The PDK used here is ASAP7 with modified .lib files: the timing, capacitance and power values were changed, while the .lef, .gds and wire RC files are unchanged. All results below are for the modified .lib, and differ from what the original PDK gives.

[src/rtl/adsr_pkg.sv]
// Shared ADSR envelope encodings and constants.
package adsr_pkg;

  typedef enum logic [2:0] {
    ST_IDLE    = 3'd0,
    ST_ATTACK  = 3'd1,
    ST_DECAY   = 3'd2,
    ST_SUSTAIN = 3'd3,
    ST_RELEASE = 3'd4
  } env_state_t;

  localparam int BEATS_TO_MINIBEATS = 4;

endpackage

[src/rtl/env_gain_scaler.sv]
// Combinational signed sample x unsigned gain, floor-shifted back to sample width.
module env_gain_scaler #(
  parameter int SAMPLE_W = 16,
  parameter int GAIN_W   = 8
) (
  input  logic signed [SAMPLE_W-1:0] sample,
  input  logic        [GAIN_W-1:0]   gain,
  output logic signed [SAMPLE_W-1:0] scaled
);

  localparam int PROD_W = SAMPLE_W + GAIN_W + 1;

  logic signed [PROD_W-1:0] sample_x;
  logic signed [PROD_W-1:0] gain_x;
  logic signed [PROD_W-1:0] product;
  logic                     unused_bits;

  assign sample_x = {{(GAIN_W+1){sample[SAMPLE_W-1]}}, sample};
  assign gain_x   = {{SAMPLE_W{1'b0}}, 1'b0, gain};
  assign product  = sample_x * gain_x;

  // |gain| < 2^GAIN_W, so the floor-shifted product always fits in SAMPLE_W bits.
  assign scaled      = product[GAIN_W +: SAMPLE_W];
  assign unused_bits = ^{product[PROD_W-1 -: 1], product[GAIN_W-1:0]};

endmodule

[src/rtl/adsr_envelope_gen.sv]
// Linear ADSR gain envelope stepped on the minibeat tick, applied to a signed PCM stream.
// Output sample is registered one cycle after sample_ready; play_enable low freezes everything.
module adsr_envelope_gen
  import adsr_pkg::*;
#(
  parameter int SAMPLE_W = 16,
  parameter int GAIN_W   = 8,
  parameter int DUR_W    = 6,
  parameter int CNT_W    = 10
) (
  input  logic                       clk,
  input  logic                       reset,
  input  logic                       play_enable,
  input  logic                       toggle_dynamics,
  input  logic                       minibeat,
  input  logic                       note_on,
  input  logic                       note_off,
  input  logic        [DUR_W-1:0]    duration,
  input  logic        [GAIN_W-1:0]   attack_step,
  input  logic        [GAIN_W-1:0]   decay_step,
  input  logic        [GAIN_W-1:0]   sustain_level,
  input  logic        [GAIN_W-1:0]   release_step,
  input  logic                       sample_ready,
  input  logic signed [SAMPLE_W-1:0] sample_in,
  output logic                       sample_out_ready,
  output logic signed [SAMPLE_W-1:0] sample_out,
  output logic        [GAIN_W-1:0]   env_gain,
  output logic        [2:0]          env_state,
  output logic                       busy
);

  localparam logic [GAIN_W-1:0] GAIN_MAX = '1;
  localparam logic [CNT_W-1:0]  CNT_MAX  = '1;

  env_state_t          state_q, state_d;
  logic [GAIN_W-1:0]   gain_q, gain_d;
  logic [CNT_W-1:0]    cnt_q, cnt_d;

  logic                adv;
  logic                in_note;
  logic                auto_rel;
  logic [CNT_W-1:0]    rel_cnt;
  logic [GAIN_W:0]     gain_x, atk_sum, dec_diff, rel_diff;
  logic [GAIN_W-1:0]   atk_gain, dec_gain, rel_gain;
  logic signed [SAMPLE_W-1:0] scaled;

  assign adv     = minibeat && play_enable;
  assign busy    = (state_q != ST_IDLE);
  assign in_note = (state_q == ST_ATTACK) || (state_q == ST_DECAY) || (state_q == ST_SUSTAIN);

  assign rel_cnt  = CNT_W'(duration) * CNT_W'(BEATS_TO_MINIBEATS);
  assign auto_rel = (duration != '0) && (cnt_q >= rel_cnt);

  // One extra bit keeps add/subtract from wrapping; the top bit flags overflow/underflow.
  assign gain_x   = {1'b0, gain_q};
  assign atk_sum  = gain_x + {1'b0, attack_step};
  assign dec_diff = gain_x - {1'b0, decay_step};
  assign rel_diff = gain_x - {1'b0, release_step};

  assign atk_gain = (attack_step == '0 || atk_sum >= {1'b0, GAIN_MAX}) ? GAIN_MAX
                                                                       : atk_sum[GAIN_W-1:0];
  assign dec_gain = (decay_step == '0 || dec_diff[GAIN_W] || dec_diff[GAIN_W-1:0] < sustain_level)
                    ? sustain_level : dec_diff[GAIN_W-1:0];
  assign rel_gain = (release_step == '0 || rel_diff[GAIN_W]) ? '0 : rel_diff[GAIN_W-1:0];

  always_comb begin
    state_d = state_q;
    gain_d  = gain_q;
    cnt_d   = cnt_q;
    if (play_enable) begin
      if (adv && busy && cnt_q != CNT_MAX) cnt_d = cnt_q + CNT_W'(1);
      case (state_q)
        ST_IDLE: ;
        ST_ATTACK: if (adv) begin
          gain_d = atk_gain;
          if (atk_gain == GAIN_MAX) state_d = ST_DECAY;
        end
        ST_DECAY: if (adv) begin
          gain_d = dec_gain;
          if (dec_gain == sustain_level) state_d = ST_SUSTAIN;
        end
        ST_SUSTAIN: gain_d = sustain_level;
        ST_RELEASE: if (adv) begin
          gain_d = rel_gain;
          if (rel_gain == '0) state_d = ST_IDLE;
        end
        default: state_d = ST_IDLE;
      endcase
      if (in_note && (note_off || auto_rel)) state_d = ST_RELEASE;
      // Retrigger keeps the current gain so legato notes do not click.
      if (note_on) begin
        state_d = ST_ATTACK;
        gain_d  = gain_q;
        cnt_d   = '0;
      end
    end else if (state_q > ST_RELEASE) begin
      state_d = ST_IDLE;
    end
  end

  env_gain_scaler #(
    .SAMPLE_W (SAMPLE_W),
    .GAIN_W   (GAIN_W)
  ) u_scaler (
    .sample (sample_in),
    .gain   (gain_q),
    .scaled (scaled)
  );

  always_ff @(posedge clk) begin
    if (reset) begin
      state_q          <= ST_IDLE;
      gain_q           <= '0;
      cnt_q            <= '0;
      sample_out       <= '0;
      sample_out_ready <= 1'b0;
    end else begin
      state_q          <= state_d;
      gain_q           <= gain_d;
      cnt_q            <= cnt_d;
      sample_out_ready <= sample_ready && play_enable;
      if (sample_ready && play_enable)
        sample_out <= toggle_dynamics ? scaled : sample_in;
    end
  end

  assign env_gain  = gain_q;
  assign env_state = state_q;

endmodule

[config.mk]
export PLATFORM = asap7
export DESIGN_NAME = adsr_envelope_gen
export DESIGN_NICKNAME = d
export VERILOG_FILES = /design/src/rtl/adsr_pkg.sv /design/src/rtl/env_gain_scaler.sv /design/src/rtl/adsr_envelope_gen.sv
export SDC_FILE = /design/constraint.sdc
export NUM_CORES = 1
export LEC_CHECK = 0
export BUFFER_PORTS_ARGS = -buffer_cell BUFx3_ASAP7_75t_R
export CAP_MARGIN = 25
export CELL_PAD_IN_SITES_DETAIL_PLACEMENT = 1
export CELL_PAD_IN_SITES_GLOBAL_PLACEMENT = 2
export CORE_UTILIZATION = 40
export CORNER = WC
export CTS_CLUSTER_SIZE = 30
export DETAILED_ROUTE_END_ITERATION = 10
export PLACE_DENSITY_LB_ADDON = 0.3
export SETUP_SLACK_MARGIN = 40.0
export SLEW_MARGIN = 20
export SYNTH_ARGS = -nofsm -noshare
export SYNTH_HDL_FRONTEND = slang
export SYNTH_SLANG_ARGS = --single-unit
export WC_NLDM_LIB_FILES = /design/modified/asap7sc7p5t_AO_RVT_SS_nldm_211120.lib /design/modified/asap7sc7p5t_INVBUF_RVT_SS_nldm_220122.lib /design/modified/asap7sc7p5t_OA_RVT_SS_nldm_211120.lib /design/modified/asap7sc7p5t_SIMPLE_RVT_SS_nldm_211120.lib /design/modified/asap7sc7p5t_SEQ_RVT_SS_nldm_220123.lib
[constraint.sdc]
# times in ps, capacitances in fF
create_clock -name clk -period 1100 [get_ports clk]
set_clock_uncertainty 15 [all_clocks]
set_input_delay 165 -clock clk [delete_from_list [all_inputs] [get_ports clk]]
set_output_delay 165 -clock clk [all_outputs]
set_load 2 [all_outputs]
[asap7_excerpts/config.mk]
# Some lines of asap7/config.mk
# The design's config.mk overrides what is set with ?=.
export DONT_USE_CELLS          = *x1p*_ASAP7* *xp*_ASAP7*
export DONT_USE_CELLS          += SDF* ICG*
export IO_PLACER_H             ?= M4
export IO_PLACER_V             ?= M5
export PLACE_DENSITY ?= 0.60
export MIN_ROUTING_LAYER       ?= M2
export MIN_CLK_ROUTING_LAYER   ?= M4
export MAX_ROUTING_LAYER       ?= M7
[asap7_excerpts/tech.lef]
# Some lines of asap7/lef/asap7_tech_1x_201209.lef
LAYER M1
  TYPE ROUTING ;
  DIRECTION VERTICAL ;
  PITCH 0.036 ;
  WIDTH 0.018 ;
END M1
LAYER M2
  TYPE ROUTING ;
  DIRECTION HORIZONTAL ;
  WIDTH 0.018 ;
  PITCH 0.045 0.036 ;
END M2
LAYER M3
  TYPE ROUTING ;
  DIRECTION VERTICAL ;
  PITCH 0.036 ;
  WIDTH 0.018 ;
END M3
LAYER M4
  TYPE ROUTING ;
  DIRECTION HORIZONTAL ;
  PITCH 0.048 ;
  WIDTH 0.024 ;
END M4
LAYER M5
  TYPE ROUTING ;
  DIRECTION VERTICAL ;
  PITCH 0.048 ;
  WIDTH 0.024 ;
END M5
LAYER M6
  TYPE ROUTING ;
  DIRECTION HORIZONTAL ;
  PITCH 0.064 ;
  WIDTH 0.032 ;
END M6
LAYER M7
  TYPE ROUTING ;
  DIRECTION VERTICAL ;
  PITCH 0.064 ;
  WIDTH 0.032 ;
  TYPE ROUTING ;
  DIRECTION VERTICAL ;
END M7
# Some lines of asap7/lef/asap7sc7p5t_28_R_1x_220121a.lef
SITE asap7sc7p5t
  CLASS CORE ;
  SIZE 0.054 BY 0.270 ;
END asap7sc7p5t
[asap7_excerpts/setRC.tcl]
# Some lines of asap7/setRC.tcl
# Resistance in kohm and capacitance in fF, per um of wire. Final timing uses extracted values instead.
set_layer_rc -layer M2 -resistance 4.62311E-02 -capacitance 1.84542E-01
set_layer_rc -layer M3 -resistance 3.63251E-02 -capacitance 1.53955E-01
set_layer_rc -layer M4 -resistance 2.03083E-02 -capacitance 1.89434E-01
set_layer_rc -layer M5 -resistance 1.93005E-02 -capacitance 1.71593E-01
set_layer_rc -layer M6 -resistance 1.18619E-02 -capacitance 1.76146E-01
set_layer_rc -layer M7 -resistance 1.25311E-02 -capacitance 1.47030E-01
set_wire_rc -signal -resistance 3.23151E-02 -capacitance 1.73323E-01
set_wire_rc -clock -resistance 5.13971E-02 -capacitance 1.44549E-01
[asap7_excerpts/modified/cells.lib]
/* modified .lib (not the original values) */
/* Excerpt of the modified library that the flow read. It holds, for a selection of cell families,
   the type with the most total area after synthesis of run 1. It also covers part of the worst
   setup path after layout of run 1. Some of that path's arcs have their delay table, with only the
   index points near the path's slews and loads. Where several tables fit an arc's edges, the
   slowest sets its delay; tables that set no delay on this path are left out. The other tables are
   samples, cut to their first index points. Units and nominal conditions, the same in each file,
   are given once. Other cells, attributes and tables are omitted. */
/* /design/modified/asap7sc7p5t_AO_RVT_SS_nldm_211120.lib (modified) */
library (asap7sc7p5t_AO_RVT_SS_nldm_211120) {
  delay_model : table_lookup;
  capacitive_load_unit (1,ff);
  leakage_power_unit : "1pW";
  time_unit : "1ps";
  voltage_unit : "1V";
  input_threshold_pct_fall : 50;
  input_threshold_pct_rise : 50;
  nom_voltage : 0.63;
  output_threshold_pct_fall : 50;
  output_threshold_pct_rise : 50;
  slew_lower_threshold_pct_fall : 10;
  slew_lower_threshold_pct_rise : 10;
  slew_upper_threshold_pct_fall : 90;
  slew_upper_threshold_pct_rise : 90;
  lu_table_template (delay_template_7x7_x1) {
    variable_1 : input_net_transition;
    variable_2 : total_output_net_capacitance;
  }
  cell (AO21x1_ASAP7_75t_R) {
    area : 0.08748;
    leakage_power () {
      value : 1659.39;
    }
    pin (Y) {
      direction : output;
      function : "(A1 * A2) + (B)";
    }
    pin (A1) {
      direction : input;
      capacitance : 0.509361;
    }
    pin (A2) {
      direction : input;
      capacitance : 0.522969;
    }
    pin (B) {
      direction : input;
      capacitance : 0.52385;
    }
  }
  cell (AOI22x1_ASAP7_75t_R) {
    area : 0.1458;
    pin (Y) {
      direction : output;
      function : "(!A1 * !B1) + (!A1 * !B2) + (!A2 * !B1) + (!A2 * !B2)";
      timing () {
        related_pin : "B2";
        timing_sense : negative_unate;
        timing_type : combinational;
        when : "(!A1 * A2 * B1)";
        cell_rise (delay_template_7x7_x1) {
          index_1 ("10, 20, 40, 80");
          index_2 ("1.44, 2.88");
          values ( \
            "14.4893, 20.1452", \
            "16.0088, 21.702", \
            "18.921, 24.6964", \
            "23.0288, 29.9814" \
          );
        }
      }
    }
    pin (A1) {
      direction : input;
      capacitance : 0.977779;
    }
    pin (A2) {
      direction : input;
      capacitance : 1.11087;
    }
    pin (B1) {
      direction : input;
      capacitance : 0.892117;
    }
    pin (B2) {
      direction : input;
      capacitance : 1.02797;
    }
  }
}
/* /design/modified/asap7sc7p5t_INVBUF_RVT_SS_nldm_220122.lib (modified) */
library (asap7sc7p5t_INVBUF_RVT_SS_nldm_211120) {
  lu_table_template (delay_template_7x7_x1) {
    variable_1 : input_net_transition;
    variable_2 : total_output_net_capacitance;
  }
  cell (BUFx2_ASAP7_75t_R) {
    area : 0.0729;
    leakage_power () {
      value : 2055.63;
    }
    pin (Y) {
      direction : output;
      function : "A";
      timing () {
        related_pin : "A";
        timing_sense : positive_unate;
        timing_type : combinational;
        cell_rise (delay_template_7x7_x1) {
          index_1 ("5, 10, 20");
          index_2 ("1.44, 2.88, 5.76");
          values ( \
            "17.5731, 21.3875, 28.3431", \
            "18.939, 22.7704, 29.6545", \
            "21.5258, 25.3227, 32.2847" \
          );
        }
      }
    }
    pin (A) {
      direction : input;
      capacitance : 0.6078;
    }
  }
  cell (INVx1_ASAP7_75t_R) {
    area : 0.04374;
    leakage_power () {
      value : 480.867;
    }
    pin (Y) {
      direction : output;
      function : "!A";
      timing () {
        related_pin : "A";
        timing_sense : negative_unate;
        timing_type : combinational;
        cell_fall (delay_template_7x7_x1) {
          index_1 ("40, 80, 160");
          index_2 ("11.52, 23.04");
          values ( \
            "40.4956, 70.9511", \
            "49.1473, 79.3402", \
            "65.8873, 96.8303" \
          );
        }
      }
    }
    pin (A) {
      direction : input;
      capacitance : 0.538252;
    }
  }
}
/* /design/modified/asap7sc7p5t_OA_RVT_SS_nldm_211120.lib (modified) */
library (asap7sc7p5t_OA_RVT_SS_nldm_211120) {
  lu_table_template (delay_template_7x7_x1) {
    variable_1 : input_net_transition;
    variable_2 : total_output_net_capacitance;
  }
  cell (OA211x2_ASAP7_75t_R) {
    area : 0.11664;
    leakage_power () {
      value : 1481.52;
    }
    pin (Y) {
      direction : output;
      function : "(A1 * B * C) + (A2 * B * C)";
    }
    pin (A1) {
      direction : input;
      capacitance : 0.452518;
    }
    pin (A2) {
      direction : input;
      capacitance : 0.481403;
    }
    pin (B) {
      direction : input;
      capacitance : 0.364942;
    }
    pin (C) {
      direction : input;
      capacitance : 0.375156;
    }
  }
  cell (OA21x2_ASAP7_75t_R) {
    area : 0.10206;
    pin (Y) {
      direction : output;
      function : "(A1 * B) + (A2 * B)";
      timing () {
        related_pin : "A1";
        timing_sense : positive_unate;
        timing_type : combinational;
        cell_rise (delay_template_7x7_x1) {
          index_1 ("20, 40");
          index_2 ("1.44, 2.88");
          values ( \
            "18.9976, 22.1201", \
            "22.5299, 25.6415" \
          );
        }
      }
    }
    pin (A1) {
      direction : input;
      capacitance : 0.513005;
    }
    pin (A2) {
      direction : input;
      capacitance : 0.542924;
    }
    pin (B) {
      direction : input;
      capacitance : 0.531608;
    }
  }
}
/* /design/modified/asap7sc7p5t_SIMPLE_RVT_SS_nldm_211120.lib (modified) */
library (asap7sc7p5t_SIMPLE_RVT_SS_nldm_211120) {
  lu_table_template (delay_template_7x7_x1) {
    variable_1 : input_net_transition;
    variable_2 : total_output_net_capacitance;
  }
  power_lut_template (power_template_7x7_x1) {
    variable_1 : input_transition_time;
    variable_2 : total_output_net_capacitance;
  }
  cell (AND2x2_ASAP7_75t_R) {
    area : 0.08748;
    leakage_power () {
      value : 1829.35;
    }
    pin (Y) {
      direction : output;
      function : "(A * B)";
      timing () {
        related_pin : "A";
        timing_sense : positive_unate;
        timing_type : combinational;
        cell_fall (delay_template_7x7_x1) {
          index_1 ("80, 160, 320");
          index_2 ("1.44, 2.88");
          values ( \
            "32.6641, 35.6453", \
            "42.4504, 45.7229", \
            "55.6689, 59.3531" \
          );
        }
      }
      internal_power () {
        related_pin : "B";
        rise_power (power_template_7x7_x1) {
          index_1 ("5, 10, 20");
          index_2 ("1.44, 2.88");
          values ( \
            "0.134683, 0.140551", \
            "0.133036, 0.138515", \
            "0.129591, 0.134666" \
          );
        }
      }
    }
    pin (A) {
      direction : input;
      capacitance : 0.572795;
    }
    pin (B) {
      direction : input;
      capacitance : 0.627697;
    }
  }
  cell (FAx1_ASAP7_75t_R) {
    area : 0.20412;
    leakage_power () {
      value : 2414.22;
    }
    pin (CON) {
      direction : output;
      function : "(!A * !B) + (!A * !CI) + (!B * !CI)";
      internal_power () {
        related_pin : "CI";
        when : "(!A * B)";
        rise_power (power_template_7x7_x1) {
          index_1 ("5, 10");
          index_2 ("0.72, 1.44");
          values ( \
            "0.170592, 0.1712", \
            "0.169552, 0.170602" \
          );
        }
      }
    }
    pin (SN) {
      direction : output;
      function : "(A * B * !CI) + (A * !B * CI) + (!A * B * CI) + (!A * !B * !CI)";
      timing () {
        related_pin : "A";
        timing_sense : positive_unate;
        timing_type : combinational;
        when : "(B * !CI)";
        cell_fall (delay_template_7x7_x1) {
          index_1 ("5, 10, 20");
          index_2 ("0.72, 1.44");
          values ( \
            "32.1656, 44.4759", \
            "33.1389, 45.455", \
            "34.7986, 47.1535" \
          );
        }
      }
    }
    pin (A) {
      direction : input;
      capacitance : 2.33717;
    }
    pin (B) {
      direction : input;
      capacitance : 2.55728;
    }
    pin (CI) {
      direction : input;
      capacitance : 1.94058;
    }
  }
  cell (NAND2x1_ASAP7_75t_R) {
    area : 0.08748;
    leakage_power () {
      value : 662.935;
    }
    pin (Y) {
      direction : output;
      function : "(!A) + (!B)";
      timing () {
        related_pin : "A";
        timing_sense : negative_unate;
        timing_type : combinational;
        cell_rise (delay_template_7x7_x1) {
          index_1 ("5, 10");
          index_2 ("0.72, 1.44, 2.88");
          values ( \
            "13.8885, 18.2924, 26.9145", \
            "15.414, 19.8557, 28.5137" \
          );
        }
      }
    }
    pin (A) {
      direction : input;
      capacitance : 0.971144;
    }
    pin (B) {
      direction : input;
      capacitance : 0.970666;
    }
  }
  cell (NOR2x1_ASAP7_75t_R) {
    area : 0.08748;
    leakage_power () {
      value : 1054.97;
    }
    pin (Y) {
      direction : output;
      function : "(!A * !B)";
      timing () {
        related_pin : "A";
        timing_sense : negative_unate;
        timing_type : combinational;
        cell_fall (delay_template_7x7_x1) {
          index_1 ("20, 40");
          index_2 ("2.88, 5.76");
          values ( \
            "20.9076, 31.3414", \
            "26.6105, 36.8999" \
          );
        }
      }
    }
    pin (A) {
      direction : input;
      capacitance : 1.22227;
    }
    pin (B) {
      direction : input;
      capacitance : 1.24235;
    }
  }
  cell (OR3x1_ASAP7_75t_R) {
    area : 0.08748;
    leakage_power () {
      value : 1382;
    }
    pin (Y) {
      direction : output;
      function : "(A) + (B) + (C)";
    }
    pin (A) {
      direction : input;
      capacitance : 0.713933;
    }
    pin (B) {
      direction : input;
      capacitance : 0.664174;
    }
    pin (C) {
      direction : input;
      capacitance : 0.664851;
    }
  }
  cell (OR4x1_ASAP7_75t_R) {
    area : 0.10206;
    pin (Y) {
      direction : output;
      function : "(A) + (B) + (C) + (D)";
      timing () {
        related_pin : "C";
        timing_sense : positive_unate;
        timing_type : combinational;
        cell_fall (delay_template_7x7_x1) {
          index_1 ("5, 10");
          index_2 ("0.72, 1.44");
          values ( \
            "45.781, 50.9682", \
            "46.602, 51.7796" \
          );
        }
      }
    }
    pin (A) {
      direction : input;
      capacitance : 0.720184;
    }
    pin (B) {
      direction : input;
      capacitance : 0.662844;
    }
    pin (C) {
      direction : input;
      capacitance : 0.657609;
    }
    pin (D) {
      direction : input;
      capacitance : 0.68243;
    }
  }
  cell (XNOR2x2_ASAP7_75t_R) {
    area : 0.16038;
    leakage_power () {
      value : 3771.95;
    }
    pin (Y) {
      direction : output;
      function : "(A * B) + (!A * !B)";
      timing () {
        related_pin : "B";
        timing_sense : negative_unate;
        timing_type : combinational;
        when : "!A";
        cell_fall (delay_template_7x7_x1) {
          index_1 ("5, 10, 20");
          index_2 ("1.44, 2.88");
          values ( \
            "29.2454, 32.4415", \
            "30.1711, 33.3685", \
            "31.8924, 35.0832" \
          );
        }
      }
    }
    pin (A) {
      direction : input;
      capacitance : 1.0285;
    }
    pin (B) {
      direction : input;
      capacitance : 0.979022;
    }
  }
}
/* /design/modified/asap7sc7p5t_SEQ_RVT_SS_nldm_220123.lib (modified) */
library (asap7sc7p5t_SEQ_RVT_SS_nldm_220123) {
  lu_table_template (delay_template_7x7) {
    variable_1 : input_net_transition;
    variable_2 : total_output_net_capacitance;
  }
  power_lut_template (passive_power_template_7x1) {
    variable_1 : input_transition_time;
  }
  cell (DFFHQNx1_ASAP7_75t_R) {
    area : 0.2916;
    leakage_power () {
      value : 4407.54;
    }
    pin (QN) {
      direction : output;
      function : "IQN";
      timing () {
        related_pin : "CLK";
        timing_sense : non_unate;
        timing_type : rising_edge;
        cell_rise (delay_template_7x7) {
          index_1 ("20, 40");
          index_2 ("11.52, 23.04");
          values ( \
            "119.835, 177.512", \
            "125.139, 182.826" \
          );
        }
      }
    }
    pin (CLK) {
      direction : input;
      capacitance : 0.437705;
      internal_power () {
        when : "(!D * !QN)";
        fall_power (passive_power_template_7x1) {
          index_1 ("5, 10, 20");
          values ( \
            "0.469354, 0.467167, 0.462906" \
          );
        }
      }
    }
    pin (D) {
      direction : input;
      capacitance : 0.514231;
    }
    ff (IQN,IQNN) {
      clocked_on : "CLK";
      next_state : "!D";
    }
  }
}
Results with the modified .lib:
Yosys cells after proc, flatten, opt, wreduce, memory -nomap -nowiden. Index checks and enable logic that the tools add are counted.

Bits in registers: 38. Latch bits: 0. Bits in writable memories: 0. Bits in read-only memories: 0. Input bits: 62. Output and inout port bits: 29. Word-level logic and storage cells: 80. Memories kept: 0.

Add/sub/neg operators: 4. $mul: 1. Divide/modulo/power cells: 0. Magnitude comparators: 4. Equality and inequality tests: 17. Shifts and indexed selects: 0. Muxes and demuxes: 21. Bitwise logic cells: 1. Reductions and logical operators: 27.

Operators with widths (number): two-way mux 8 bit (6); logical NOT 8 bit (4); one-hot mux 8 bit (4 select lines) (1); two-way mux 3 bit (10); multiplier 16 x 9 -> 24 bit (1); two-way mux 10 bit (2); subtractor 8 x 8 -> 9 bit (2); two-way mux 16 bit (1); one-hot mux 3 bit (4 select lines) (1); adder 10 x 1 -> 10 bit (second input constant) (1); >= comparator 10 x 8 -> 1 bit (1); inequality test 10 bit (second input constant) (1); inequality test 5 x 3 -> 1 bit (second input constant) (2); inequality test 5 x 4 -> 1 bit (second input constant) (2); inequality test 5 bit (second input constant) (2); adder 8 x 8 -> 9 bit (1); >= comparator 9 x 8 -> 1 bit (second input constant) (1); == test 8 bit (1); == test 8 bit (second input constant) (1); < comparator 8 bit (1); AND reduction 8 bit (1); logical OR 1 bit (7); == test 3 x 2 -> 1 bit (second input constant) (2); logical AND 1 bit (6); other kinds (14) (17).

Depth between registers and ports, before layout. Gate-level depths: netlist of run 1.

Depth in word-level cells: 11. Gate-level depth with buffers: 24. Mapped depth without buffers: 21.

By module. Synthesis of run 1 repeated with hierarchy kept, for this count alone.

Cell total of the unflattened synthesis: 1097. Area total of the unflattened synthesis: 124.207 um^2.

By module, submodules not included: env_gain_scaler (instances 1, cells each 574, area each 62.227 um^2, sequential area each 0.000 um^2); adsr_envelope_gen (instances 1, cells each 523, area each 61.980 um^2, sequential area each 11.081 um^2).

Worst setup path before layout of run 1. OpenSTA, ideal clock, no wires.

Path type: input to register. Start: in sample_in[4]. End: reg sample_out[12]. Data arrival time: 731.6 ps. Setup slack: 347.4 ps. Cell stages on the path: 19. Path buffers: 2. Cell sequence: BUFx2 -> AND2x2 -> FAx1 -> XOR2x2 -> FAx1 -> INVx1 -> FAx1 -> XOR2x2 -> INVx1 -> OR3x1 -> NOR2x1 -> OA21x2 -> OR4x1 -> AO32x1 -> AOI22x1 -> OA21x2 -> XNOR2x2 -> AO32x1 -> BUFx2.

Longest elaborated chain between the ends: 2.

RTL lines: start: declaration (RTL line adsr_envelope_gen.sv:24) `input logic signed [SAMPLE_W-1:0] sample_in,`; multiplier 16 x 9 -> 24 bit (RTL line env_gain_scaler.sv:20) `assign product = sample_x * gain_x;`; two-way mux 16 bit (RTL line adsr_envelope_gen.sv:123) `sample_out <= toggle_dynamics ? scaled : sample_in;`; end signal: assignment (RTL line adsr_envelope_gen.sv:123); end: declaration (RTL line adsr_envelope_gen.sv:26) `output logic signed [SAMPLE_W-1:0] sample_out,`.

Every way passes these cells. A chain may end at the register's enable or synchronous reset.

Worst setup path in the final report of run 1.
Start: reg gain_q[1] (netlist: env_gain[1]). End: reg sample_out[12].

Longest elaborated chain between the ends: 2.

RTL lines: start: declaration (RTL line adsr_envelope_gen.sv:36) `logic [GAIN_W-1:0] gain_q, gain_d;`; start signal: assignment (RTL line adsr_envelope_gen.sv:119) `gain_q <= gain_d;`; multiplier 16 x 9 -> 24 bit (RTL line env_gain_scaler.sv:20); two-way mux 16 bit (RTL line adsr_envelope_gen.sv:123).

Every way passes these cells.

The excerpt's cells in the synthesized netlist of run 1.
Instances and area: FAx1 (number 103, total area 21.024 um^2); AND2x2 (number 132, total area 11.547 um^2); DFFHQNx1 (number 38, total area 11.081 um^2); INVx1 (number 233, total area 10.191 um^2); XNOR2x2 (number 62, total area 9.944 um^2); NAND2x1 (number 55, total area 4.811 um^2); AO21x1 (number 50, total area 4.374 um^2); BUFx2 (number 54, total area 3.937 um^2); OA211x2 (number 32, total area 3.732 um^2); OA21x2 (number 30, total area 3.062 um^2); NOR2x1 (number 28, total area 2.449 um^2); OR3x1 (number 23, total area 2.012 um^2); OR4x1 (number 14, total area 1.429 um^2); AOI22x1 (number 1, total area 0.146 um^2); other types (23) (number 216, total area 26.725 um^2); total (number 1071, total area 116.465 um^2).

Slew, load and delay along the final worst setup path of run 1. With extracted wires. A load is pins plus wire; the timer also models wire resistance, so a delay can differ from the table's value at that load.

Path type: register to register. Clock arrival at the launching flip-flop: 58.6 ps.

Arc by arc: DFFHQNx1 (pins CLK->QN, edges rise->rise, input wire delay 0.0 ps, slew at the input 23.8 ps, fanout 10, load capacitance 12.57 fF, arc delay 125.4 ps, output arrival 184.0 ps); INVx1 (pins A->Y, edges rise->fall, input wire delay 0.6 ps, slew at the input 154.7 ps, fanout 20, load capacitance 20.13 fF, arc delay 83.8 ps, output arrival 268.4 ps); AND2x2 (pins A->Y, edges fall->fall, input wire delay 9.6 ps, slew at the input 133.5 ps, fanout 1, load capacitance 2.44 fF, arc delay 41.3 ps, output arrival 319.3 ps); FAx1 (pins A->SN, edges fall->fall, input wire delay 0.2 ps, slew at the input 14.9 ps, fanout 1, load capacitance 0.63 fF, arc delay 32.4 ps, output arrival 352.0 ps); INVx1 (pins A->Y, edges fall->rise, input wire delay 0.0 ps, slew at the input 21.2 ps, fanout 1, load capacitance 1.98 fF, arc delay 13.1 ps, output arrival 365.1 ps); FAx1 (pins CI->SN, edges rise->fall, input wire delay 0.1 ps, slew at the input 18.8 ps, fanout 1, load capacitance 0.59 fF, arc delay 31.3 ps, output arrival 396.6 ps); INVx1 (pins A->Y, edges fall->rise, input wire delay 0.0 ps, slew at the input 20.2 ps, fanout 1, load capacitance 2.02 fF, arc delay 13.0 ps, output arrival 409.7 ps); FAx1 (pins CI->SN, edges rise->fall, input wire delay 0.1 ps, slew at the input 19.0 ps, fanout 1, load capacitance 0.63 fF, arc delay 32.0 ps, output arrival 441.8 ps); INVx1 (pins A->Y, edges fall->rise, input wire delay 0.0 ps, slew at the input 21.1 ps, fanout 1, load capacitance 2.61 fF, arc delay 15.3 ps, output arrival 457.2 ps); FAx1 (pins B->SN, edges rise->fall, input wire delay 0.2 ps, slew at the input 23.7 ps, fanout 3, load capacitance 3.41 fF, arc delay 79.6 ps, output arrival 536.9 ps); XNOR2x2 (pins B->Y, edges fall->rise, input wire delay 0.4 ps, slew at the input 92.4 ps, fanout 3, load capacitance 2.69 fF, arc delay 37.8 ps, output arrival 575.0 ps); OR3x1 (pins C->Y, edges rise->rise, input wire delay 0.1 ps, slew at the input 17.3 ps, fanout 2, load capacitance 2.54 fF, arc delay 30.3 ps, output arrival 605.4 ps); NOR2x1 (pins A->Y, edges rise->fall, input wire delay 0.3 ps, slew at the input 35.2 ps, fanout 4, load capacitance 3.72 fF, arc delay 28.1 ps, output arrival 633.8 ps); OA21x2 (pins B->Y, edges fall->fall, input wire delay 0.3 ps, slew at the input 35.8 ps, fanout 1, load capacitance 0.82 fF, arc delay 18.3 ps, output arrival 652.4 ps); OR4x1 (pins C->Y, edges fall->fall, input wire delay 0.1 ps, slew at the input 7.8 ps, fanout 2, load capacitance 1.40 fF, arc delay 51.1 ps, output arrival 703.5 ps); AO32x1 (pins A1->Y, edges fall->fall, input wire delay 0.2 ps, slew at the input 24.3 ps, fanout 2, load capacitance 3.03 fF, arc delay 35.9 ps, output arrival 739.6 ps); AOI22x1 (pins B2->Y, edges fall->rise, input wire delay 0.9 ps, slew at the input 26.0 ps, fanout 3, load capacitance 2.39 fF, arc delay 20.6 ps, output arrival 761.1 ps); OA21x2 (pins A1->Y, edges rise->rise, input wire delay 0.2 ps, slew at the input 30.9 ps, fanout 1, load capacitance 1.02 fF, arc delay 20.0 ps, output arrival 781.3 ps); XNOR2x2 (pins B->Y, edges rise->fall, input wire delay 0.1 ps, slew at the input 8.8 ps, fanout 1, load capacitance 0.47 fF, arc delay 27.8 ps, output arrival 809.2 ps); AO32x1 (pins A3->Y, edges fall->fall, input wire delay 0.0 ps, slew at the input 7.9 ps, fanout 1, load capacitance 0.55 fF, arc delay 26.9 ps, output arrival 836.0 ps).

Data arrival time: 836.1 ps. Required time: 1141.8 ps. Setup slack: 305.7 ps.

Results with the modified .lib:
==> run metrics, run 1 <==
top-count cell post-synth=INVx1; htree depth=2; pre-CTS setup slack=308 ps; Peak VDD IR=0.433 mV; Yosys top cell area share=0.181; leading area contributor after synthesis=FAx1; Max Slew Vio Count=0; RSZ-0062 raised after global routing=no; Layout Nets=1271; CTS root buffer=BUFx4; DRT iter0 DRCs=169; n_diodes=0; via count=8649; die height=19.1 um; die width=19.1 um; Final GP Congestion=0.563; Worst slew margin=0.360; synthesized cell area=116 um2; Avg Synthesized Cell Area=between 0.1 and 0.15 um2; top cells by area, synth=FAx1 18%, AND2x2 9.9%, DFFHQNx1 9.5%, INVx1 8.8%, XNOR2x2 8.5%; wl on M2=1.19 mm; asr flop ratio synth=0; xor-xnor portion of the synthesized cell area=0.124; critical-path cell list=INVx1 -> AND2x2 -> FAx1 -> INVx1 -> FAx1 -> INVx1 -> FAx1 -> INVx1 -> FAx1 -> XNOR2x2 -> OR3x1 -> NOR2x1 -> OA21x2 -> OR4x1 -> AO32x1 -> AOI22x1 -> OA21x2 -> XNOR2x2 -> AO32x1; layout cell share with drive strength beyond 1=0.412; Slew @ Worst Pin=205 ps; vias in the first global route=8446; CP Max Fanout=20; fin crit share=0.722; maximum clock path buffer count=2; crit path max-delay cell type=DFFHQNx1; # resized after CTS=0; outcome=finished, final reports clean; Area after DPL=roughly 120 um2; Routed WL=2.78 mm; Clock Latency Late Sink=60 ps; Post-synth top cells=233 x INVx1, 132 x AND2x2, 103 x FAx1; nature of the critical path startpoint=register; DRT Pass-1 Iters=4; Seq/Total Area, Yosys=0.0951; final core utilization=0.435; largest family of logic cells by synthesized area=simple AND/OR/NAND/NOR gates; Final Total Pwr=0.113 mW; cts hold-fix bufs=0; endpoints failing setup=0; Post-Syn Instances=1071; Top-Level Pins=91; port buffer count=90; Tmin final=794 ps; Initial Utilization=0.409; worst path arrival time=836 ps; grt ovf=0; M3 wire len=1.38 mm; Post-CTS Setup Inserts=0; Die Area=363 um2; CTS tree=done; Detailed Place HPWL=2.21 mm; synth unique cells=37; final instance area=between 100 and 150 um2; largest net degree at the start of global routing=26; synthesis-to-layout area growth=6.42%; first-pass GRT wire length=4.40 mm; kind of critical path=register to register; LEAKAGE=1620 nW; CTS Sinks=38; post-synthesis simple-gate area fraction=0.250; row count=62; power density over the cells=912 nW/um2; max-capacitance violation count=0; Post-DRT Antenna Nets=0; critical path required time=about 1100 ps; synthesized-area fraction occupied by adder cells=0.230; Final WS setup=306 ps; f_max=1260 MHz; max incr delay on CP=125 ps; M4 wire len=143 um; HP Class=register to register; DRC Markers=0; dominant register cell in the synthesized netlist=DFFHQNx1; gr usage total=0.0944; Yosys reg bits=38; Syn. warnings=1; complex-gate fraction of the synthesized area=0.172; Syn Nets=1236; Worst-path clk slew=26 ps; Setup crit end kind=register; setup_tns=0 ps; DR WL/cell=roughly 2.3 um; CTS Buf Count=5; DR vias/cell=7.03; final hold violations=0; core area=285 um2
power breakdown:
group | switching [mW] | internal (mW)
Sequential | 0.00103 | 0.0349
Clock | 0.0114 | 0.0105
Combinational | 0.0270 | 0.0266
metal layers:
metal / share of wire / GRT usage
M7: 0 / 0
M6: 0 / 0
M5: 0.023 / 0.0170
M4: 0.052 / 0.0126
M3: 0.50 / 0.196
M2: 0.43 / 0.230
stage by stage:
| step | cells | hold slack, ps |
|---|---|---|
| after global routing | 1230 | 49.4 |
| after global placement | 1223 | 47.1 |
| after detailed placement | 1223 | 47.6 |
| after CTS | 1230 | 47.5 |
| final | 1230 | 47.3 |
| after floorplan | 1071 | 42.6 |
logic make-up after synthesis:
family | count (synthesis)
flip-flops | 38
AND/OR/NAND/NOR | 326
AO/OA/AOI/OAI | 175
buffers and inverters | 295
XOR/XNOR | 90
adder cells (fa/ha/maj) | 147
critical path, delay by kind of cell (launching register included):
| family | cells | cell delay [ps] |
|---|---|---|
| fa+ha+maj | 4 | 175 |
| simple gates | 4 | 151 |
| flops | 1 | 125 |
| buf+inv | 4 | 125 |
| compound gates | 5 | 122 |
| xor+xnor | 2 | 66 |
area by class of cell:
| cell class | instances | area [um2] |
|---|---|---|
| inverter | 233 | 10.2 |
| clock buffer | 7 | 0.802 |
| sequential | 38 | 11.1 |
| multi-input combinational | 738 | 90.4 |
| tap | 124 | 3.62 |
| fill | 1987 | 161 |
| timing repair buffer | 90 | 7.87 |
registers in the layout, indices dropped and copies added (netlist names):
register	count
sample_out	16
env_state	3
cnt_q	10
env_gain	8
sample_out_ready	1
path summary, 6_finish.rpt:
path / startpoint / end / slack (ps) / cells after the start
worst max-delay path: env_gain[1] / sample_out[12] / 306 / 19
worst min-delay path: sample_out[13] / sample_out[13] / 47 / 3
worst max register to register: env_gain[1] / sample_out[12] / 306 / 19
worst min register to register: sample_out[13] / sample_out[13] / 47 / 3
placed cells by master, fill, tap and decap left out, drive strengths merged:
master	instances
OAI22	1
OR2	20
AO32	7
NOR2	28
OA31	3
AO221	7
OR4	14
AND3	39
XOR2	28
OA211	32
AO21	50
DFFHQN	38
AOI211	5
MAJ	44
AND5	2
OR3	23
NAND2	55
AOI22	1
OAI21	15
XNOR2	62
AO211	4
OR5	4
FA	103
AOI21	17
BUF	97
AND2	133
AO31	1
OA21	30
AO22	2
AND4	7
NOR3	1
INV	233
No activity file was read; power rests on OpenSTA's default activity.
==> run 2, diff against run 1 <==
--- a/config.mk
+++ b/config.mk
@@ -5,11 +5,12 @@
 export SDC_FILE = /design/constraint.sdc
 export NUM_CORES = 1
 export LEC_CHECK = 0
+export ABC_AREA = 1
 export BUFFER_PORTS_ARGS = -buffer_cell BUFx3_ASAP7_75t_R
 export CAP_MARGIN = 25
 export CELL_PAD_IN_SITES_DETAIL_PLACEMENT = 1
 export CELL_PAD_IN_SITES_GLOBAL_PLACEMENT = 2
-export CORE_UTILIZATION = 40
+export CORE_UTILIZATION = 38
 export CORNER = WC
 export CTS_CLUSTER_SIZE = 30
 export DETAILED_ROUTE_END_ITERATION = 10
==> constraint.sdc (replaced) <==
# times in ps, capacitances in fF
create_clock -name clk -period 800 [get_ports clk]
set_clock_uncertainty 15 [all_clocks]
set_input_delay 120 -clock clk [delete_from_list [all_inputs] [get_ports clk]]
set_output_delay 120 -clock clk [all_outputs]
set_load 2 [all_outputs]
Results with the modified .lib:
==> run metrics, run 2 <==
M3 wire len=1.39 mm (was 1.38 mm); final instance area=130 um2 (was 124 um2); Final GP Congestion=0.579 (was 0.563); n_diodes=0 (unchanged); Avg Synthesized Cell Area=0.103 um2 (was 0.109 um2); Top reg by flops=sample_out (unchanged); Layout Nets=1406 (was 1271); RSZ-0062 raised after global routing=no (unchanged); dominant register cell in the synthesized netlist=DFFHQNx1 (unchanged); pre-CTS setup slack=134 ps (was 308 ps); vias in the first global route=9068 (was 8446); DR WL/cell=2.02 um (was 2.26 um); Syn. warnings=1 (unchanged); Yosys reg bits=38 (unchanged); via count=8992 (was 8649); critical path required time=830 ps (was 1142 ps); grt ovf=0 (unchanged); Setup crit end kind=register (unchanged); leading area contributor after synthesis=FAx1 (unchanged); most frequent cells in the layout=318 x INVx1, 185 x AND2x2, 109 x AO21x1 (was 233 x INVx1, 132 x AND2x2, 103 x FAx1); CTS tree=done (unchanged); outcome=finished, final reports clean (unchanged); row count=65 (was 62); setup_tns=0 ps (unchanged); M4 wire len=139 um (was 143 um); htree depth=2 (unchanged); HP Class=register to register (unchanged); CTS Sinks=38 (unchanged); f_max=1510 MHz (was 1260 MHz); die width=19.8 um (was 19.1 um); Seq/Total Area, Yosys=0.0922 (was 0.0951); Slew @ Worst Pin=190 ps (was 205 ps); Max Slew Vio Count=0 (unchanged); Final WS setup=138 ps (was 306 ps); CTS root buffer=BUFx4 (unchanged); worst path arrival time=693 ps (was 836 ps); port buffer count=90 (unchanged); Finished Layout Cells=1372 (was 1230); Post-DRT Antenna Nets=0 (unchanged); die height=19.8 um (was 19.1 um); hold_sp=sample_out[15] (was sample_out[13]); Tmin final=662 ps (was 794 ps); Setup crit start=env_gain[1] (unchanged); nature of the critical path startpoint=register (unchanged); Die Area=392 um2 (was 363 um2); most common cell after layout, fill and taps aside=INVx1 (unchanged); Detailed Place HPWL=2.35 mm (was 2.21 mm); largest net degree at the start of global routing=27 (was 26); CTS Buf Count=5 (unchanged); layout cell share with drive strength beyond 1=0.336 (was 0.412); synthesized cell area=120 um2 (was 116 um2); DRC Markers=0 (unchanged); DRT Pass-1 Iters=4 (unchanged); asr flop ratio synth=0 (unchanged); DRT iter0 DRCs=160 (was 169); Peak VDD IR=0.432 mV (was 0.433 mV); cts hold-fix bufs=0 (unchanged); Routed WL=2.78 mm (about the same); max-capacitance violation count=0 (unchanged); Syn Nets=1338 (was 1236); synthesis-to-layout area growth=8.19% (was 6.42%); worst r2r src=env_gain[1] (unchanged); wl on M2=1.18 mm (was 1.19 mm); Post-Syn Instances=1173 (was 1071); top cells by area, synth=FAx1 17%, AND2x2 13%, INVx1 11%, DFFHQNx1 9.2%, XOR2x2 8.4% (was FAx1 18%, AND2x2 9.9%, DFFHQNx1 9.5%, INVx1 8.8%, XNOR2x2 8.5%); Initial Utilization=0.387 (was 0.409); max FFs per register=16 (unchanged); LEAKAGE=1680 nW (was 1620 nW); Worst-path clk slew=30 ps (was 26 ps); first-pass GRT wire length=4.50 mm (was 4.40 mm); cell total after placement=1364 (was 1223); endpoints failing setup=0 (unchanged); Worst slew margin=0.405 (was 0.360); final hold violations=0 (unchanged); Final Total Pwr=0.147 mW (was 0.113 mW); maximum clock path buffer count=2 (unchanged); top-count cell post-synth=INVx1 (unchanged); synth unique cells=36 (was 37); gr usage total=0.0898 (was 0.0944); # resized after CTS=0 (unchanged); core area=311 um2 (was 285 um2); DR vias/cell=6.55 (was 7.03); Post-synth top cells=316 x INVx1, 185 x AND2x2, 109 x AO21x1 (was 233 x INVx1, 132 x AND2x2, 103 x FAx1); Post-CTS Setup Inserts=0 (unchanged); CP Max Fanout=21 (was 20); Area after DPL=129 um2 (was 123 um2); power density over the cells=1130 nW/um2 (was 912 nW/um2); Yosys top cell area share=0.175 (was 0.181); kind of critical path=register to register (unchanged); Clock Latency Late Sink=62 ps (was 60 ps); fin crit share=0.828 (was 0.722); Top-Level Pins=91 (unchanged)
-- run 2: cell count changes after synthesis, sizes merged, moves of 22 or more --
cell | previous run | this run
INV | 233 | 322
AO21 | 50 | 109
AND2 | 133 | 185
OAI21 | 15 | 66
XNOR2 | 62 | 12
MAJ | 44 | 7
XOR2 | 28 | 63
AOI21 | 17 | 49
BUF | 62 | 36
NAND2 | 55 | 32
OA211 | 32 | 10
-- run 2: layer usage --
layer | vias up | part of all wire | global-route usage
M1 | 3495 | - | -
M2 | 5140 | 0.43 | 0.213
M3 | 299 | 0.50 | 0.188
M4 | 58 | 0.050 | 0.0132
M5 | 0 | 0.024 | 0.0187
M6 | 0 | 0 | 0
M7 | - | 0 | 0
-- run 2: kinds of logic after synthesis --
logic type	synth area share
simple gates	0.226
flops	0.0922
xor+xnor	0.100
compound gates	0.256
fa+ha+maj	0.182
buf+inv	0.143
-- run 2: report_power, final --
part | leakage (nW) | total (mW) | internal, mW | switching, mW
sequential | 137 | 0.0489 | 0.0478 | 0.000971
combinational | 1540 | 0.0717 | 0.0336 | 0.0366
clock | 10.2 | 0.0267 | 0.00999 | 0.0167
total | 1680 | 0.147 | 0.0913 | 0.0542
-- run 2: final cells by class --
| cell class | count | area [um2] |
|---|---|---|
| Inverter | 322 | 14.2 |
| Clock buffer | 5 | 0.510 |
| Multi-Input combinational cell | 777 | 91.9 |
| Fill cell | 2241 | 181 |
| Sequential cell | 38 | 11.1 |
| Clock inverter | 3 | 0.160 |
| Tap cell | 130 | 3.79 |
| Timing Repair Buffer | 97 | 8.38 |
-- run 2: worst paths after layout --
| kind | cells after the start | slack (ps) | end |
|---|---|---|---|
| max reg2reg | 19 | 138 | sample_out[6] |
| min reg2reg | 2 | 50 | sample_out[15] |
| min | 2 | 50 | sample_out[15] |
| max | 19 | 138 | sample_out[6] |
-- run 2: worst max-delay path, stage by stage, from the launching register on --
cell,delay (ps)
DFFHQNx1,100
INVx1,19
BUFx2,72
AND2x2,36
FAx1,32
INVx1,13
FAx1,60
NOR2x1,29
FAx1,65
INVx1,20
AND3x1,27
INVx1,12
NAND2x1,14
AO21x1,16
OAI21x1,12
AOI21x1,23
OAI21x1,23
XNOR2x1,20
AO21x1,20
AOI21x1,10
-- run 2: per-stage QoR --
stage	hold slack (ps)	utilization
after floorplan	48.7	-
final	50.1	0.418
after global routing	52.9	0.418
after detailed placement	50.4	0.416
after global placement	50.3	0.416
after CTS	50.5	0.418
==> run 3, diff against run 2 <==
--- a/config.mk
+++ b/config.mk
@@ -5,12 +5,12 @@
 export SDC_FILE = /design/constraint.sdc
 export NUM_CORES = 1
 export LEC_CHECK = 0
-export ABC_AREA = 1
+export ABC_AREA = 0
 export BUFFER_PORTS_ARGS = -buffer_cell BUFx3_ASAP7_75t_R
 export CAP_MARGIN = 25
 export CELL_PAD_IN_SITES_DETAIL_PLACEMENT = 1
 export CELL_PAD_IN_SITES_GLOBAL_PLACEMENT = 2
-export CORE_UTILIZATION = 38
+export CORE_UTILIZATION = 35
 export CORNER = WC
 export CTS_CLUSTER_SIZE = 30
 export DETAILED_ROUTE_END_ITERATION = 10
==> constraint.sdc (replaced) <==
# times in ps, capacitances in fF
create_clock -name clk -period 552 [get_ports clk]
set_clock_uncertainty 15 [all_clocks]
set_input_delay 82.8 -clock clk [delete_from_list [all_inputs] [get_ports clk]]
set_output_delay 82.8 -clock clk [all_outputs]
set_load 2 [all_outputs]
Results with the modified .lib:
==> run metrics, run 3 (synthesis gave the netlist of run 1 again) <==
Slew @ Worst Pin=200 ps (was 190 ps); Setup crit end kind=register (unchanged); critical path required time=594 ps (was 830 ps); DRT iter0 DRCs=229 (was 160); Die Area=410 um2 (was 392 um2); Clock Latency Late Sink=61 ps (was 62 ps); endpoints failing setup=25 (was 0); die width=20.2 um (was 19.8 um); combinational fraction of design power=0.520 (was 0.487); fin crit share=1.13 (was 0.828); Final Total Pwr=0.243 mW (was 0.147 mW); die height=20.2 um (was 19.8 um); clock network power share=0.189 (was 0.181); vias in the first global route=9261 (was 9068); largest net degree at the start of global routing=26 (was 27); M3 usage in global routing=0.190 (was 0.188); port buffer count=90 (unchanged); cell total after placement=1416 (was 1364); Worst-path clk slew=27 ps (was 30 ps); via count=9303 (was 8992); LEAKAGE=2130 nW (was 1680 nW); Initial Utilization=0.354 (was 0.387); most common cell after layout, fill and taps aside=INVx1 (unchanged); M4 GRT Util=0.0114 (was 0.0132); synthesis-to-layout area growth=22.5% (was 8.19%); Post-DRT Antenna Nets=0 (unchanged); grt ovf=0 (unchanged); Final GP Congestion=0.579 (about the same); kind of critical path=register to register (unchanged); Flop pwr share=0.292 (was 0.332); fillcell total=2287 (was 2241); cts hold-fix bufs=0 (unchanged); htree depth=2 (unchanged); f_max=1600 MHz (was 1510 MHz); DRT Pass-1 Iters=4 (unchanged); power density over the cells=1710 nW/um2 (was 1130 nW/um2); RSZ-0062 raised after global routing=yes (was no); core area=329 um2 (was 311 um2); DR vias/cell=6.43 (was 6.55); Tmin final=623 ps (was 662 ps); CTS tree=done (unchanged); Worst slew margin=0.375 (was 0.405); most frequent cells in the layout=227 x INVx1, 143 x BUFx2, 136 x BUFx3 (was 318 x INVx1, 185 x AND2x2, 109 x AO21x1); switching share of total power=0.343 (was 0.368); GRT busiest layer=M2 (unchanged); failing checks=setup timing; DR WL/cell=2.02 um (about the same); CTS Buf Count=5 (unchanged); CTS Sinks=38 (unchanged); n_diodes=0 (unchanged); row count=67 (was 65); Top-Level Pins=91 (unchanged); routing usage on M2=0.203 (was 0.213); final core utilization=0.433 (was 0.418); first-pass GRT wire length=4.68 mm (was 4.50 mm); Routed WL=2.93 mm (was 2.78 mm); Layout Nets=1477 (was 1406); Final WS setup=-71.1 ps (was 138 ps); worst path arrival time=666 ps (was 693 ps); Top reg by flops=sample_out (unchanged); final hold violations=0 (unchanged); DRC Markers=0 (unchanged); HP Class=input pin to register (was register to register); pre-CTS setup slack=-92.7 ps (was 134 ps); max-capacitance violation count=0 (unchanged); CP Max Fanout=6 (was 21); Net Sw Power=0.0834 mW (was 0.0542 mW); Peak VDD IR=0.858 mV (was 0.432 mV); outcome=finished with violations (was finished, final reports clean); max FFs per register=16 (unchanged); maximum clock path buffer count=2 (unchanged); P_int=0.158 mW (was 0.0913 mW); Finished Layout Cells=1447 (was 1372); layout cell share with drive strength beyond 1=0.518 (was 0.336); nature of the critical path startpoint=register (unchanged); CTS root buffer=BUFx4 (unchanged); Detailed Place HPWL=2.56 mm (was 2.35 mm); Max Slew Vio Count=0 (unchanged); gr usage total=0.0893 (was 0.0898)
## run 3: changes by cell type in the layout (fill, tap and decap cells not counted), sizes merged, moves of 35 or more
| cell | delta |
|---|---|
| MAJ | +37 |
| INV | -91 |
| BUF | +201 |
| XNOR2 | +50 |
| AND2 | -52 |
| AO21 | -59 |
| XOR2 | -35 |
| OAI21 | -51 |
## run 3: timing repair
action,CTS,global route
setup buffers,14,9
resized for setup,46,18
setup endpoints to repair,26,27
pin swaps,50,36
## run 3: critical path: stages, from the launching register on
cell	delay (ps)
DFFHQNx2	80
INVx3	16
BUFx6f	21
AND2x2	21
XNOR2x2	30
XNOR2x2	26
AND2x2	21
FAx1	32
INVx1	15
FAx1	53
XOR2x2	30
INVx1	7
OR3x1	33
NOR2x2	20
OA21x2	15
OR4x1	53
AO32x1	34
AOI22x1	21
OA21x2	20
XNOR2x2	28
AO32x1	26
## run 3: cell type report
type | instances | area [um2] | share of cell area
multi-input cells | 738 | 91.4 | 0.641
repair buffers | 296 | 24.9 | 0.174
flip-flops and latches | 38 | 11.1 | 0.0779
inverters | 233 | 10.5 | 0.0733
well taps | 134 | 3.91 | 0.0274
clock buffers | 7 | 0.831 | 0.00583
clock inverters | 1 | 0.0437 | 0.000307
## run 3: layer usage
metal / up-vias / wire length, um
M1: 3616 / -
M2: 5314 / 1170
M3: 302 / 1500
M4: 69 / 145
M5: 2 / 110
M6: 0 / 0
M7: - / 0
## run 3: stage by stage
stage	hold slack, ps	instance area, um2	setup TNS, ps
after detailed placement	46.3	138	-1439
final	33.4	143	-962
after global routing	29.5	143	-1421
after global placement	46.3	138	-1359
after floorplan	42.6	118	-1598
after CTS	30.2	141	-760
## run 3: final timing paths
| kind | startpoint | endpoint | slack (ps) | depth (start not counted) |
|---|---|---|---|---|
| worst max register to register | env_gain[3] | sample_out[12] | -71 | 20 |
| worst max-delay path | env_gain[3] | sample_out[12] | -71 | 20 |
| worst min register to register | sample_out[3] | sample_out[3] | 46 | 1 |
| worst min-delay path | note_on | cnt_q[9] | 33 | 3 |
## run 3: power groups by stage
stage / Sequential (mW) / Combinational [mW] / Clock (mW)
2_1_floorplan: 0.0732 / 0.0900 / 0
3_3_place_gp: 0.0732 / 0.123 / 0
3_5_place_dp: 0.0732 / 0.123 / 0
4_1_cts: 0.0710 / 0.126 / 0.0465
5_1_grt: 0.0710 / 0.132 / 0.0488
6_report: 0.0709 / 0.126 / 0.0460
